<file path="config.mk">
export PLATFORM = asap7
export DESIGN_NAME = pc_fetch_unit
export DESIGN_NICKNAME = d
export VERILOG_FILES = /design/src/rtl/pc_fetch_unit.sv
export SDC_FILE = /design/constraint.sdc
export NUM_CORES = 1
export LEC_CHECK = 0
export CAP_MARGIN = 20
export CORE_MARGIN = 2
export CORE_UTILIZATION = 50
export CORNER = BC
export CTS_BUF_LIST = BUFx4_ASAP7_75t_R BUFx8_ASAP7_75t_R
export DETAILED_ROUTE_END_ITERATION = 8
export DONT_BUFFER_PORTS = 1
export PLACE_DENSITY = 0.64
export SETUP_SLACK_MARGIN = 40.0
export SLEW_MARGIN = 20
export SYNTH_ARGS = -nofsm -noshare
export SYNTH_HDL_FRONTEND = slang
export SYNTH_SLANG_ARGS = --single-unit
</file>
<file path="constraint.sdc">
# times in ps, capacitances in fF
create_clock -name clk -period 275 [get_ports clk]
set_input_delay 27.5 -clock clk [delete_from_list [all_inputs] [get_ports clk]]
set_output_delay 27.5 -clock clk [all_outputs]
set_load 2 [all_outputs]
</file>
<file path="src/rtl/pc_fetch_unit.sv">
// rtl/pc_fetch_unit.sv - program counter and instruction-fetch sequencer
// Optional misaligned-target trap: define PC_MISALIGN_TRAP_EN.
module pc_fetch_unit #(
    parameter logic [31:0] RESET_PC    = 32'h0000_0000,
    parameter int          ACK_TIMEOUT = 16,
    parameter int          CNT_W       = 32
) (
    input  logic             clk,
    input  logic             rst,
    input  logic [31:0]      PC_next_clk,
    input  logic             stall,
    input  logic             halt,
    input  logic             imem_ack,
    input  logic [31:0]      imem_rdata,
    output logic [31:0]      PC,
    output logic [31:0]      PC_plus_4_out,
    output logic             imem_req,
    output logic [31:0]      imem_addr,
    output logic [31:0]      instr,
    output logic             instr_valid,
    output logic             halted,
    output logic [CNT_W-1:0] retire_cnt,
    output logic             misalign
);

    localparam int             TO_W    = (ACK_TIMEOUT > 2) ? $clog2(ACK_TIMEOUT) : 1;
    localparam logic [TO_W-1:0] TO_LAST = TO_W'(ACK_TIMEOUT - 1);

    typedef enum logic [1:0] {
        S_FETCH,
        S_WAIT,
        S_EXEC,
        S_HALT
    } state_t;

    state_t           state, state_d;
    logic [TO_W-1:0]  to_cnt, to_d;
    logic [31:0]      pc_d;
    logic [31:0]      instr_d;
    logic             req_d;
    logic             valid_d;
    logic             halted_d;
    logic [CNT_W-1:0] cnt_d;

`ifdef PC_MISALIGN_TRAP_EN
    logic mis_q, mis_d;
    assign misalign = mis_q;
`else
    assign misalign = 1'b0;
`endif

    assign PC_plus_4_out = PC + 32'd4;
    assign imem_addr     = PC;

    always_comb begin
        state_d  = state;
        to_d     = to_cnt;
        pc_d     = PC;
        instr_d  = instr;
        req_d    = imem_req;
        valid_d  = instr_valid;
        halted_d = halted;
        cnt_d    = retire_cnt;
`ifdef PC_MISALIGN_TRAP_EN
        mis_d    = mis_q;
`endif
        case (state)
            S_FETCH: begin
                req_d   = 1'b1;
                to_d    = '0;
                state_d = S_WAIT;
            end
            S_WAIT: begin
                if (imem_ack) begin
                    instr_d = imem_rdata;
                    valid_d = 1'b1;
                    req_d   = 1'b0;
                    state_d = S_EXEC;
                end else if (to_cnt == TO_LAST) begin
                    // Drop the request for one cycle, then reissue at the same PC.
                    req_d   = 1'b0;
                    to_d    = '0;
                    state_d = S_FETCH;
                end else begin
                    to_d = to_cnt + TO_W'(1);
                end
            end
            S_EXEC: begin
                if (!stall) begin
                    valid_d = 1'b0;
                    cnt_d   = retire_cnt + CNT_W'(1);
                    if (halt) begin
                        halted_d = 1'b1;
                        state_d  = S_HALT;
                    end else begin
`ifdef PC_MISALIGN_TRAP_EN
                        pc_d = PC_next_clk;
                        if (PC_next_clk[1:0] != 2'b00) begin
                            mis_d    = 1'b1;
                            halted_d = 1'b1;
                            state_d  = S_HALT;
                        end else begin
                            req_d   = 1'b1;
                            to_d    = '0;
                            state_d = S_WAIT;
                        end
`else
                        pc_d    = PC_next_clk & 32'hFFFF_FFFC;
                        req_d   = 1'b1;
                        to_d    = '0;
                        state_d = S_WAIT;
`endif
                    end
                end
            end
            S_HALT: begin
                req_d = 1'b0;
            end
            default: begin
                state_d = S_FETCH;
            end
        endcase
    end

    always_ff @(posedge clk or posedge rst) begin
        if (rst) begin
            state       <= S_FETCH;
            to_cnt      <= '0;
            PC          <= RESET_PC;
            instr       <= 32'd0;
            imem_req    <= 1'b0;
            instr_valid <= 1'b0;
            halted      <= 1'b0;
            retire_cnt  <= '0;
`ifdef PC_MISALIGN_TRAP_EN
            mis_q       <= 1'b0;
`endif
        end else begin
            state       <= state_d;
            to_cnt      <= to_d;
            PC          <= pc_d;
            instr       <= instr_d;
            imem_req    <= req_d;
            instr_valid <= valid_d;
            halted      <= halted_d;
            retire_cnt  <= cnt_d;
`ifdef PC_MISALIGN_TRAP_EN
            mis_q       <= mis_d;
`endif
        end
    end

endmodule

</file>
Yosys cells after proc, flatten, opt, wreduce, memory -nomap -nowiden

Index checks and enable logic that the tools add are counted.

Output and inout bits: 164
Input port bits: 69
Flip-flop bits (word level): 103
Logic and storage cells: 51

$add $sub $neg: 3
Equal/unequal tests: 9
Reduce and logical (&&, ||, !) cells: 11
Multiplexer cells: 18
Bitwise logic cells: 2

Operators by type and width:

| kind                                          | count |
|---|---|
| adder 32 x 1 -> 32 bit, second input constant | 1 |
| adder 32 x 3 -> 32 bit, second input constant | 1 |
| 2-to-1 mux 4 bit                              | 4 |
| AND reduction 3 bit                           | 5 |
| one-hot mux 4 bit (3 select lines)            | 1 |
| 2-to-1 mux 2 bit                              | 4 |
| inequality test 2 bit, second input constant  | 4 |
| 2-to-1 mux 1 bit                              | 6 |
| one-hot mux 2 bit (3 select lines)            | 1 |
| adder 4 x 1 -> 4 bit, second input constant   | 1 |
| == test 2 bit, second input constant          | 2 |
| == test 4 bit, second input constant          | 1 |
| one-hot mux 1 bit (4 select lines)            | 1 |
| AND reduction 2 bit                           | 2 |
| AND reduction 4 bit                           | 1 |
| inequality test 3 bit, second input constant  | 1 |
| nonzero test 3 bit                            | 1 |
| == test 2 x 1 -> 1 bit, second input constant | 1 |
| zero test 2 bit                               | 1 |
| inverter 1 bit                                | 2 |
| one-hot mux 1 bit (2 select lines)            | 1 |
| nonzero test 2 bit                            | 1 |

Longest topological paths before layout

Gate-level depths: netlist of run 1.

Depth after elaboration: 4
Gate-level depth with buffers: 8
Gate-level depth less buffers: 5

Least setup slack after synthesis of run 1

OpenSTA, ideal clock, no wires.

Path kind: flip-flop to output port
Start: register PC[2]
End: output PC_plus_4_out[28]
Arrival time: 231.7 ps
Buffers on the path: 2
Slack: 15.8 ps
Stages on the path, launching flop included: 8
Required time: 247.5 ps
Cell sequence: DFFASRHQNx1 -> OR5x1 -> OR4x1 -> BUFx3 -> OR3x1 -> BUFx3 -> OR4x1 -> XNOR2x1

Word-level cells in the longest chain between the ends: 1

Ends and longest elaborated chain:

| item                     | RTL line | text |
|---|---|---|
| start: declaration       | 15       | `output logic [31:0] PC,` |
| start signal: assignment | 141      | `PC <= pc_d;` |
| adder 32 x 3 -> 32 bit   | 52       | `assign PC_plus_4_out = PC + 32'd4;` |
| end: declaration         | 16       | `output logic [31:0] PC_plus_4_out,` |

No other way between the ends.

Worst setup path in the final report of run 1

Start: register PC[6]
End: output PC_plus_4_out[16]

Same word-level chain as after synthesis.

==> results, run 1 <==
- Dividing the detail-routed wire length by the instance count gives 2.08 um.
- Once detail routing completed, the nets flagged for antenna violations numbered 0.
- The share of post-route cells with drive strength above 1 is 0.457.
- The endpoint type of the worst setup path is an output port.
- Setup violations remaining at the end of the flow were counted as 12.
- The utilization after layout is 0.664.
- Counting flops with an async set or reset pin after synthesis yields a share of 1.00.
- The H-tree was split into 3 levels.
- Yosys attributes the largest share of cell area to DFFASRHQNx1 (49%), OA21x2 (8.9%), XNOR2x2 (8.4%).
- The analysis attributes to cell leakage a power of 56.0 nW.
- The peak fanout along the critical path is 3.
- The fraction of the cycle the final worst path needs is 1.03.
- The total standard cell area after synthesis is 80.0 sq um.
- The total overflow left after global routing is 0.
- The required time at the endpoint of the critical path is 248 ps.
- After floorplanning, the core was divided into 46 placement rows.
- The delay of the slowest cell on the worst path is 46 ps.
- The routed wire length is 2000 um.
- The clock-pin slew of the registers on the worst-case setup and hold paths is 23 ps.
- The sequential cell area fraction in the yosys report is 0.488.
- The routed layout has 6100 vias.
- Among all flip-flop cells after synthesis, the most frequent one is DFFASRHQNx1.
- The final count of hold timing violations came to 0.
- The worst hold path terminates at PC[24].
- The cell sitting at the root of the clock tree is a BUFx4.
- The clock insertion delay at the later pin of the skew report is 51 ps.
- The worst min-delay path startpoint is PC_next_clk[24].
- TritonCTS built the clock tree.
- The first-pass GRT wire length is 2930 um.
- The residual DRC count is 0.
- The gate count of the mapped netlist is 563.
- The die is 16.7 um tall.
- The fill cell instance count of the final layout is 792.
- The count of input and output buffers is 0.
- The largest net degree at the start of global routing is 47.
- The critical path launch point type is a flop.
- The count of different cell masters after synthesis is 28.
- The internal power is 0.00174 W.
- The final reports fail on setup timing.
- The flow ran to the end, but the final reports show violations.
- The buffers plus inverters on the worst setup path is 2.
- Once routing completed, OpenROAD measured the worst setup slack at -9.57 ps.
- Counting I/O delays and the setup requirement, the final critical path takes 285 ps.
- The path class of the tightest hold or removal check is input port to flop.
- The global routing usage summed across all routing layers is 0.0812.
- Measured against its own limit, the worst slew margin works out to 0.703.
- The total power density per cell area is 27600 nW/um^2.
- The critical path data arrival time is 257 ps.
- At the pin with the least slew margin, the transition time is 95.0 ps.
- The cell family contributing the most delay on the critical path is simple AND/OR/NAND/NOR gates.
- In this run the critical register-to-register path is captured at retire_cnt[17].
- Setup repair after global routing could not meet its margin everywhere.
- For this run, the post-layout net count is 934.
- The worst-case register-to-register setup slack is 44 ps.
- The switching power as a share of total power is 0.390.
- The die is 16.7 um wide.
- The number of global-route vias before repair is 5529.
- Clock skew on the completed layout was measured at 4.82 ps.
- The slowest library cell on the worst path is DFFASRHQNx1.
- The mean post-synth cell area is 0.142 sq um.
- The share of total power dissipated in combinational logic is 0.522.
- Routability-driven placement finished with a final weighted congestion of 0.558.
- The die covers 277 sq um.
- The number of maximum-capacitance violations is 0.
- The area of the multi-input gates is 32.3 sq um.
- The register cell area after layout is 39.0 sq um.
- Relative to the synthesized area, the layout overhead comes to 29.5%.
- CTS saw 103 sinks.
- The top cell type's share of synthesized area is 0.488.
- The clock passes through at most 2 buffers.
- The repair_antennas step left the layout with diodes totalling 0.
- The total count of max-transition violations in the final report is 0.
- The violation count after the first detailed-routing iteration is 210.
- For this run, the number of Yosys warnings is 1.
- The signal on the critical path passes through OR5x1, OR4x1, BUFx3, OR4x1, BUFx3, NOR2x1, OA21x2.
- The initial utilization of the core area, before any placement, comes to 0.512.
- The number of buffers added by the clock tree synthesis step is 9.
- The total half-perimeter wirelength after legalization and detailed placement is 1400 um.
- The total area inside the core boundary comes to 156 sq um.
- The startpoint identified for the worst register-to-register timing path is retire_cnt[3].
- The critical path is of the flop to output port type.
- The most area-hungry cell type in the Yosys netlist is DFFASRHQNx1.
- The achievable frequency is 3.51 GHz.
- The power spent charging and discharging nets is 0.00112 W.
- The maximum vdd drop is 6.18 mV.
- The total cell area at the placement stage is 85.1 sq um.
- On the final layout, the worst hold slack is 2.17 ps.
- In the synthesized netlist, the cells that appear most often are DFFASRHQNx1 (103), INVx1 (103), OA21x2 (70), NAND2x1 (63), BUFx2 (55).
- The clock share of power is 0.111.
- The share of total power dissipated in sequential elements is 0.366.
- The flip-flop and latch count after synthesis is 103.
- For this design the top-level I/O count stands at 233.
- Measured in cells, the most critical reg-to-reg path has a length of 5.
- The post-layout instance area is 104 sq um.
- The number of cells on the worst hold path is 3.
- In the routed layout, each cell is associated on average with a via count of 6.34.
- The detailed-router iteration count before antenna repair is 4.
-- per-layer routing --
metal / wire (um) / track usage / share of wire / up-vias
M5: 128 / 0.0336 / 0.064 / 0
M6: 0 / 0 / 0 / 0
M2: 655 / 0.159 / 0.33 / 3265
M4: 233 / 0.0419 / 0.12 / 147
M7: 0 / 0 / 0 / -
M3: 986 / 0.163 / 0.49 / 451
M1: - / - / - / 2237
-- per-stage QoR --
step	setup WS [ps]	std cells	total power, W	setup TNS [ps]
floorplan	15.8	671	0.00216	0
global placement	23.6	725	0.00222	0
detailed placement	21.0	725	0.00223	0
CTS	-13.8	914	0.00281	-96.6
global route	-18.6	962	0.00296	-201
finish	-9.57	962	0.00286	-66.6
-- placed cells by master (no fill, tap or decap), drive strengths merged, types with 4 or more instances in the layout --
cell type / synthesis / final
TIELO: 1 / 7
XNOR2: 47 / 47
OR4: 27 / 27
NOR2: 6 / 6
BUF: 57 / 252
OR3: 31 / 31
AND2: 9 / 9
INV: 103 / 107
OAI21: 12 / 12
DFFASRHQN: 103 / 103
OR2: 7 / 7
OR5: 12 / 12
OA21: 70 / 70
AO21: 4 / 4
TIEHI: 1 / 103
NAND2: 63 / 63
AOI21: 4 / 4
-- repair_timing --
item	CTS	global route
pin swaps	12	15
setup buffers	20	11
endpoints found under the setup margin	32	38
hold endpoints to repair	88	37
gates resized for setup	4	7
hold buffers	153	37
-- cell type report --
type / count / area share
tie: 110 / 0.0464
timing repair buffer: 240 / 0.180
inverter: 103 / 0.0436
tap: 92 / 0.0259
multi-input combinational: 298 / 0.312
sequential: 103 / 0.377
clock inverter: 4 / 0.00352
clock buffer: 12 / 0.0125
-- flip-flops by register name (all words and copies together), names as in the netlist --
register and count:
instr 32, retire_cnt 32, PC 30, to_cnt 4, state 2, halted 1, imem_req 1, instr_valid 1
-- logic make-up (layout without fill, tap and decap cells) --
group | Yosys count | count (layout) | synth area share
buffers and inverters | 160 | 359 | 0.109
xor gates and xnor gates | 48 | 48 | 0.0971
DFF | 103 | 103 | 0.488
AOI/OAI and AO/OA | 93 | 93 | 0.122
and+or+nand+nor | 157 | 157 | 0.184
other | 2 | 110 | 0.00109
-- worst max-delay path by stage --
stage          startpoint                end  slack, ps  cells after the start
4_1_cts             PC[2]  PC_plus_4_out[31]        -14                      5
6_report            PC[6]  PC_plus_4_out[16]        -10                      7
5_1_grt             PC[6]  PC_plus_4_out[16]        -19                      7
3_3_place_gp        PC[6]  PC_plus_4_out[16]         24                      6
2_1_floorplan       PC[2]  PC_plus_4_out[28]         16                      7
3_5_place_dp        PC[6]  PC_plus_4_out[16]         21                      6
-- tightest hold or removal path: stages --
cell and delay [ps]:
BUFx2 11, OA21x2 16, BUFx2 12
-- power groups by stage --
stage | clock network, W | logic, W | registers (W)
after CTS | 0.000321 | 0.00145 | 0.00105
after global routing | 0.000338 | 0.00156 | 0.00106
final | 0.000318 | 0.00149 | 0.00105
after detailed placement | 0 | 0.00115 | 0.00108
after global placement | 0 | 0.00115 | 0.00108
after floorplan | 0 | 0.00108 | 0.00108
Power figures use the tool's default switching activity.
==> run 2, diff against run 1 <==
Settings changed: ABC_AREA set to 1, CAP_MARGIN 20 to not set.
==> run 2 against run 1 <==
The run now ends clean. Clock power down 8.2%. Combinational power up 3%. Register-to-register slack better by 8 ps. Final cell count up 7.9%. Worst setup slack better by 14 ps. Non-clock buffer count down 49. Largest cell class is now multi-input combinational cells. Largest power group unchanged.
==> results, run 2 <==
- Using the TritonRoute via totals, the vias-per-cell ratio works out to 6.37.
- The total grt overflow is 0.
- The final count of hold timing violations was 0.
- TritonCTS built the clock tree.
- The floorplan has 49 rows.
- The total standard cell area after synthesis is 91.1 sq um.
- The number of buffers added by the clock tree synthesis step is 9.
- The total half-perimeter wirelength after legalization and detailed placement is 1600 um.
- The endpoint type of the worst setup path is an output port.
- The maximum vdd drop is 6.43 mV.
- The vertical die dimension is 17.5 um.
- The count of different cell masters after synthesis is 30.
- The share of flip-flops with an asynchronous set or reset after synthesis is 1.00.
- The H-tree level count is 3.
- The run finished with clean final reports.
- The fill cell instance count of the final layout is 939.
- The slew at the pin with the worst max-slew slack is 136 ps.
- The total of warnings raised by yosys is 1.
- Summed over all instances, the cell type with the most area after synthesis is DFFASRHQNx1.
- Of the post-synthesis cell area, the dominant cell type holds 0.428.
- In the post-synthesis netlist, the biggest area contributors are DFFASRHQNx1 (43%), XOR2x2 (8.4%), NAND2x1 (7.6%).
- The sequential cells in the finished layout cover a total of 39.0 sq um.
- The number of global-route vias before repair is 6145.
- In this run the remaining antenna-violating nets after routing total 0.
- For this run, the post-layout net count is 1005.
- The count of cells in the finished layout, fillers not included, comes to 1038.
- The die area is 306 sq um.
- The area growth from synthesis to layout is 21.7%.
- The clock arrives with 4.73 ps of skew.
- The detailed-router iteration count before antenna repair is 4.
- The endpoint identified for the worst register-to-register timing path is retire_cnt[28].
- For this block, the initial DRC count from the detailed router was 109.
- In this run the critical register-to-register path is launched from state[1].
- For this design the top-level I/O count stands at 233.
- For flop-to-flop paths, the worst setup slack is 51 ps.
- The leading cell type in the layout, fill and taps excluded is BUFx2.
- The final route contains 6615 vias.
- The worst path in the final design needs a cycle of 270 ps, including I/O delays and setup.
- The clock-pin slew of the registers on the worst-case setup and hold paths is 23 ps.
- Setup repair after global routing could not meet its margin everywhere.
- In the final layout, the share of cells above drive strength 1 is 0.352.
- The clock tree buffer depth is 2.
- The library cells used most frequently in the layout, excluding fill and tap cells, are BUFx2 (170), INVx1 (114), DFFASRHQNx1 (103), TIEHIx1 (103), NAND2x1 (78).
- The area of the multi-input gates is 42.6 sq um.
- The worst setup path is of the flop to output port kind.
- The count of antenna diodes in the layout is 0.
- The critical path data arrival time is 243 ps.
- The tree is rooted in a BUFx4.
- The horizontal die dimension is 17.5 um.
- The worst setup slack after layout is 4.90 ps.
- The required time at the endpoint of the critical path is 248 ps.
- The post-place setup slack is 46.9 ps.
- Routability-driven placement finished with a final weighted congestion of 0.578.
- The count of input and output buffers is 0.
- The smallest hold slack is 1.36 ps.
- The largest registers in the layout are instr x32, retire_cnt x32, PC x30.
- In the routed design, unresolved DRC markers number 0.
- The most frequently used cell type in the post-synthesis netlist is INVx1.
- Measured in cells, the most critical reg-to-reg path has a length of 5.
- The peak fanout along the critical path is 5.
- After floorplanning, the core was sized to cover 178 sq um.
- The clock reaches the later pin of the worst-skew pair after 51 ps.
- Dividing the final minimum period by the clock period gives 0.982.
- In the final timing run, aggregate negative setup slack is 0 ps.
- The type of the tightest min-delay check is input port to asynchronous set/reset pin.
- The routed wire length is 2170 um.
- The cell leakage power is 58.4 nW.
- The total count of max-transition violations in the final report is 0.
- Based on the critical path, the design can be clocked at up to 3.70 GHz.
- The total power draw is 0.00285 W.
- The clock net in this run drives a total of 103 sinks.
- The flip-flop and latch count after synthesis is 103.
- Setup violations remaining at the end of the flow were counted as 0.
- The relative slew slack is 0.576.
- Ranked by instance count, the synthesized netlist is headed by INVx1 (116), DFFASRHQNx1 (103), NAND2x1 (79), NOR2x1 (76), BUFx2 (58).
- For this run, the register share of the synthesized area comes to 0.428.
- The tool flagged a number of max-cap violations equal to 0.
- Entering global routing, the biggest net connects 61 pins.
- After detailed routing, the average wire length per cell comes to 2.09 um.
- Counting every instance in the synthesized netlist gives 685.
- The critical path launch point type is a flop.
- In the synthesized netlist the dominant register cell turns out to be DFFASRHQNx1.
- The initial utilization of the core area, before any placement, comes to 0.512.
- The number of cells in the design after placement is 836.
- Each instance of the synthesized netlist takes up on average 0.133 sq um.
- The first global-routing pass estimated 3220 um of wire.
- Power spread over the standard cell area amounts to 25700 nW/um^2.
- The global routing usage summed across all routing layers is 0.0823.
run 2: cells by family (layout without fill, tap and decap cells):
group / count (synthesis) / in the layout / synth area share
simple gates: 266 / 266 / 0.285
buf+inv: 179 / 326 / 0.106
flops: 103 / 103 / 0.428
compound gates: 85 / 85 / 0.0914
xor+xnor: 50 / 50 / 0.0883
other cells: 2 / 110 / 0.000960
run 2: what timing repair did:
| item | 4_1_cts | 5_1_grt |
|---|---|---|
| endpoints found under the setup margin | 25 | 25 |
| resized for setup | 6 | 3 |
| hold buffers | 154 | 16 |
| endpoints found under the hold margin | 106 | 18 |
| setup buffers | 11 | 6 |
| pin swaps | 12 | 6 |
run 2: cell type report:
cell class	count	share of cell area
inverter	120	0.0487
sequential	103	0.352
timing repair buffer	191	0.133
multi-input combinational	401	0.384
clock buffer	10	0.00921
tie	110	0.0434
tap	98	0.0258
clock inverter	5	0.00381
run 2: layer usage:
layer,wire length [um],track usage
M2,765,0.176
M3,977,0.159
M4,281,0.0384
M5,147,0.0320
M6,0,0
M7,0,0
run 2: how the worst max path moves through the flow:
| stage | start | to | cells past startpoint |
|---|---|---|---|
| CTS | PC[2] | PC_plus_4_out[21] | 8 |
| global placement | PC[2] | PC_plus_4_out[24] | 7 |
| detailed placement | PC[2] | PC_plus_4_out[24] | 7 |
| floorplan | rst | PC[10] | 1 |
| finish | PC[2] | PC_plus_4_out[21] | 8 |
| global route | PC[2] | PC_plus_4_out[21] | 8 |
run 2: stage by stage:
step           area [sq um]   util
2_1_floorplan          95.8      -
3_5_place_dp           94.9  0.534
5_1_grt                 111  0.623
3_3_place_gp           94.9  0.534
6_report                111  0.623
4_1_cts                 109  0.613
run 2: power by group:
group / total (W) / switching (W) / internal (W)
Clock: 0.000292 / 0.000193 / 0.0000990
Sequential: 0.00102 / 0.000216 / 0.000809
Combinational: 0.00153 / 0.000832 / 0.000697
run 2: critical path, cell delays in order, from the launching register on:
cell and delay, ps:
DFFASRHQNx1 66, NOR2x2 17, NAND2x2 13, NOR2x2 16
NAND2x2 19, INVx4 8, NAND2x2 14, NOR2x2 14
XOR2x1 21
==> run 3, diff against run 2 <==
Settings changed: CORE_ASPECT_RATIO set to 1.4, RECOVER_POWER set to 50.
==> run 3 against run 2 <==
Clock power up 12%. Power up 1.4%. Die area up 0.49%. Fmax down 0.59%. Clock skew down 0.55 ps.
==> results, run 3 (same netlist as run 2, synthesis figures left out) <==
- The maximum clock skew at final layout is 4.18 ps.
- The critical path data arrival time is 244 ps.
- The total clock sinks is 103.
- The antenna violation net count after detailed routing is 0.
- In the routed design, unresolved DRC markers number 0.
- The routed design uses 1160 um of M3 wire.
- STA classifies the critical path endpoint as an output port.
- The slowest stage of the critical path is the DFFASRHQNx1 cell.
- Entering global routing, the biggest net connects 61 pins.
- The number of buffers added by the clock tree synthesis step is 9.
- In the layout the commonest cells are BUFx2 (188), INVx1 (115), DFFASRHQNx1 (103), TIEHIx1 (103), NAND2x1 (78).
- The first global-routing pass estimated 3370 um of wire.
- Data on the critical path is required at its endpoint by 248 ps.
- The floorplan step set the die width to 15.4 um.
- Adding up every negative setup slack in the final design gives 0 ps.
- The utilization after layout is 0.632.
- For this run, the top clock speed supported by timing is 3.68 GHz.
- The later pin in the worst-skew pair is clocked with a latency of 51 ps.
- The layout net count is 1015.
- The buffers plus inverters on the worst setup path is 1.
- Wire segments on M4 add up to 231 um in the final route.
- The time the final worst path needs with I/O delays and setup is 272 ps.
- Input and output buffers added on the ports amount to 0.
- Wires add up to 2240 um.
- The clock-pin slew of the registers on the worst-case setup and hold paths is 25 ps.
- Dividing total power by cell area gives a power density of 25700 nW/um^2.
- Across all hold checks on the routed design, the worst slack comes to 2.47 ps.
- The count of antenna diodes in the layout is 0.
- The core region is 178 sq um.
- The library cell used most frequently in the layout, excluding fill and tap cells, is BUFx2.
- After layout, the worst setup slack is 3.31 ps.
- Row generation in the floorplan step produced 58 rows.
- The detailed router put a total of 688 um of wire on M2.
- The number of global-route vias before repair is 6352.
- The run finished with clean final reports.
- The CTS root buffer is BUFx4.
- The global routing usage summed across all routing layers is 0.0846.
- The clock tree buffer depth is 2.
- The count of boundary I/O pins is 233.
- TritonCTS built the clock tree.
- VDD sags by at most 6.43 mV.
- After detailed routing, no signal wire sits above M7.
- The family with the most delay on the worst path is simple AND/OR/NAND/NOR gates.
- For this run, the slowest stage of the critical path takes 67 ps.
- The total of endpoints with negative setup slack in the final report is 0.
- The total grt overflow is 0.
- The violation count after the first detailed-routing iteration is 118.
- The number of maximum-capacitance violations is 0.
- The slew at the pin with the worst max-slew slack is 219 ps.
- The critical path launch point type is a flop.
- The layout overhead on the synthesized area is 23.1%.
- The vertical die dimension is 20.0 um.
- The cell leakage power is 58.0 nW.
- The share of post-route cells with drive strength above 1 is 0.356.
- The signal on the critical path passes through NOR2x2, NAND2x2, NOR2x2, NAND2x2, INVx4, NAND2x2, NOR2x2, XOR2x1.
- The tightest min-delay check is of the input port to flop type.
- The final count of hold timing violations was 0.
- The total power draw is 0.00289 W.
- After detailed routing, the average wire length per cell comes to 2.10 um.
- The die area is 308 sq um.
- The initial cell density of the core is 0.513.
- Along the worst path, the maximum fanout reaches 6.
- The via total after detailed routing is 6687.
- OpenSTA, run right after detailed placement, puts the worst setup slack at 47.7 ps.
- Setup repair after global routing could not meet its margin everywhere.
- The detailed-router iteration count before antenna repair is 4.
- The total half-perimeter wirelength after legalization and detailed placement is 1600 um.
- The final estimated routing congestion in global placement is 0.554.
- The total count of max-transition violations in the final report was 0.
- The setup path with the least slack is of type flop to output port.
- After detailed routing, the number of vias per cell comes to 6.27.
- The largest registers in the layout are instr x32, retire_cnt x32, PC x30.
- The H-tree level count is 3.
- Of the available clock period, the critical path in the final layout requires 0.988.
- Measured against its own limit, the worst slew margin works out to 0.314.
==> run 3: cell types whose count changed in the layout (fill, tap and decap cells not counted), sizes merged <==
cell	previous run	this run
BUF	201	211
CKINVDC	0	2
INV	125	124
==> run 3: layout make-up <==
| type | instances | area [sq um] |
|---|---|---|
| clock inverters | 6 | 1.06 |
| well taps | 116 | 3.38 |
| clock buffers | 10 | 1.09 |
| multi-input cells | 401 | 42.3 |
| flip-flops and latches | 103 | 39.0 |
| fillers | 925 | 65.4 |
| tie cells | 110 | 4.81 |
| inverters | 120 | 5.38 |
| repair buffers | 201 | 15.1 |
==> run 3: power breakdown <==
part | internal (W) | switching, W | leakage [nW]
clock network | 0.000115 | 0.000213 | 1.35
registers | 0.000809 | 0.000216 | 12.1
logic | 0.000697 | 0.000836 | 44.6
total | 0.00162 | 0.00126 | 58.0
==> run 3: metal layers <==
layer / track usage / up-vias
M1: - / 2471
M2: 0.153 / 3560
M3: 0.185 / 479
M4: 0.0376 / 167
M5: 0.0358 / 8
M6: 0.000784 / 2
M7: 0.00109 / -
==> run 3: final timing paths <==
check,from,endpoint,slack (ps),cells after the start
max reg2reg,state[0],instr[7],41,6
min,PC_next_clk[12],PC[12],2,3
min reg2reg,to_cnt[2],to_cnt[2],39,1
min in group asynchronous,rst,instr[22],40,3
max,PC[2],PC_plus_4_out[21],3,8
max in group asynchronous,rst,instr[17],110,4
==> run 3: per-stage QoR <==
stage / cells / instance area, sq um
3_3_place_gp: 855 / 95.6
3_5_place_dp: 855 / 95.6
6_report: 1067 / 112
2_1_floorplan: 793 / 95.8
5_1_grt: 1067 / 112
4_1_cts: 1056 / 111
==> run 3: worst register-to-register path: stages (launching register included) <==
cell	delay (ps)
DFFASRHQNx1	53
INVx3	12
AND2x2	50
NAND2x2	28
BUFx3	36
AO21x1	31
BUFx2	14
==> run 3: timing repair <==
item                                   4_1_cts  5_1_grt
setup buffers                                8        2
setup endpoints to repair                   25       25
hold buffers                               177        9
endpoints found under the hold margin      103        9
pin swaps                                   11        7
resized for setup                            1        2
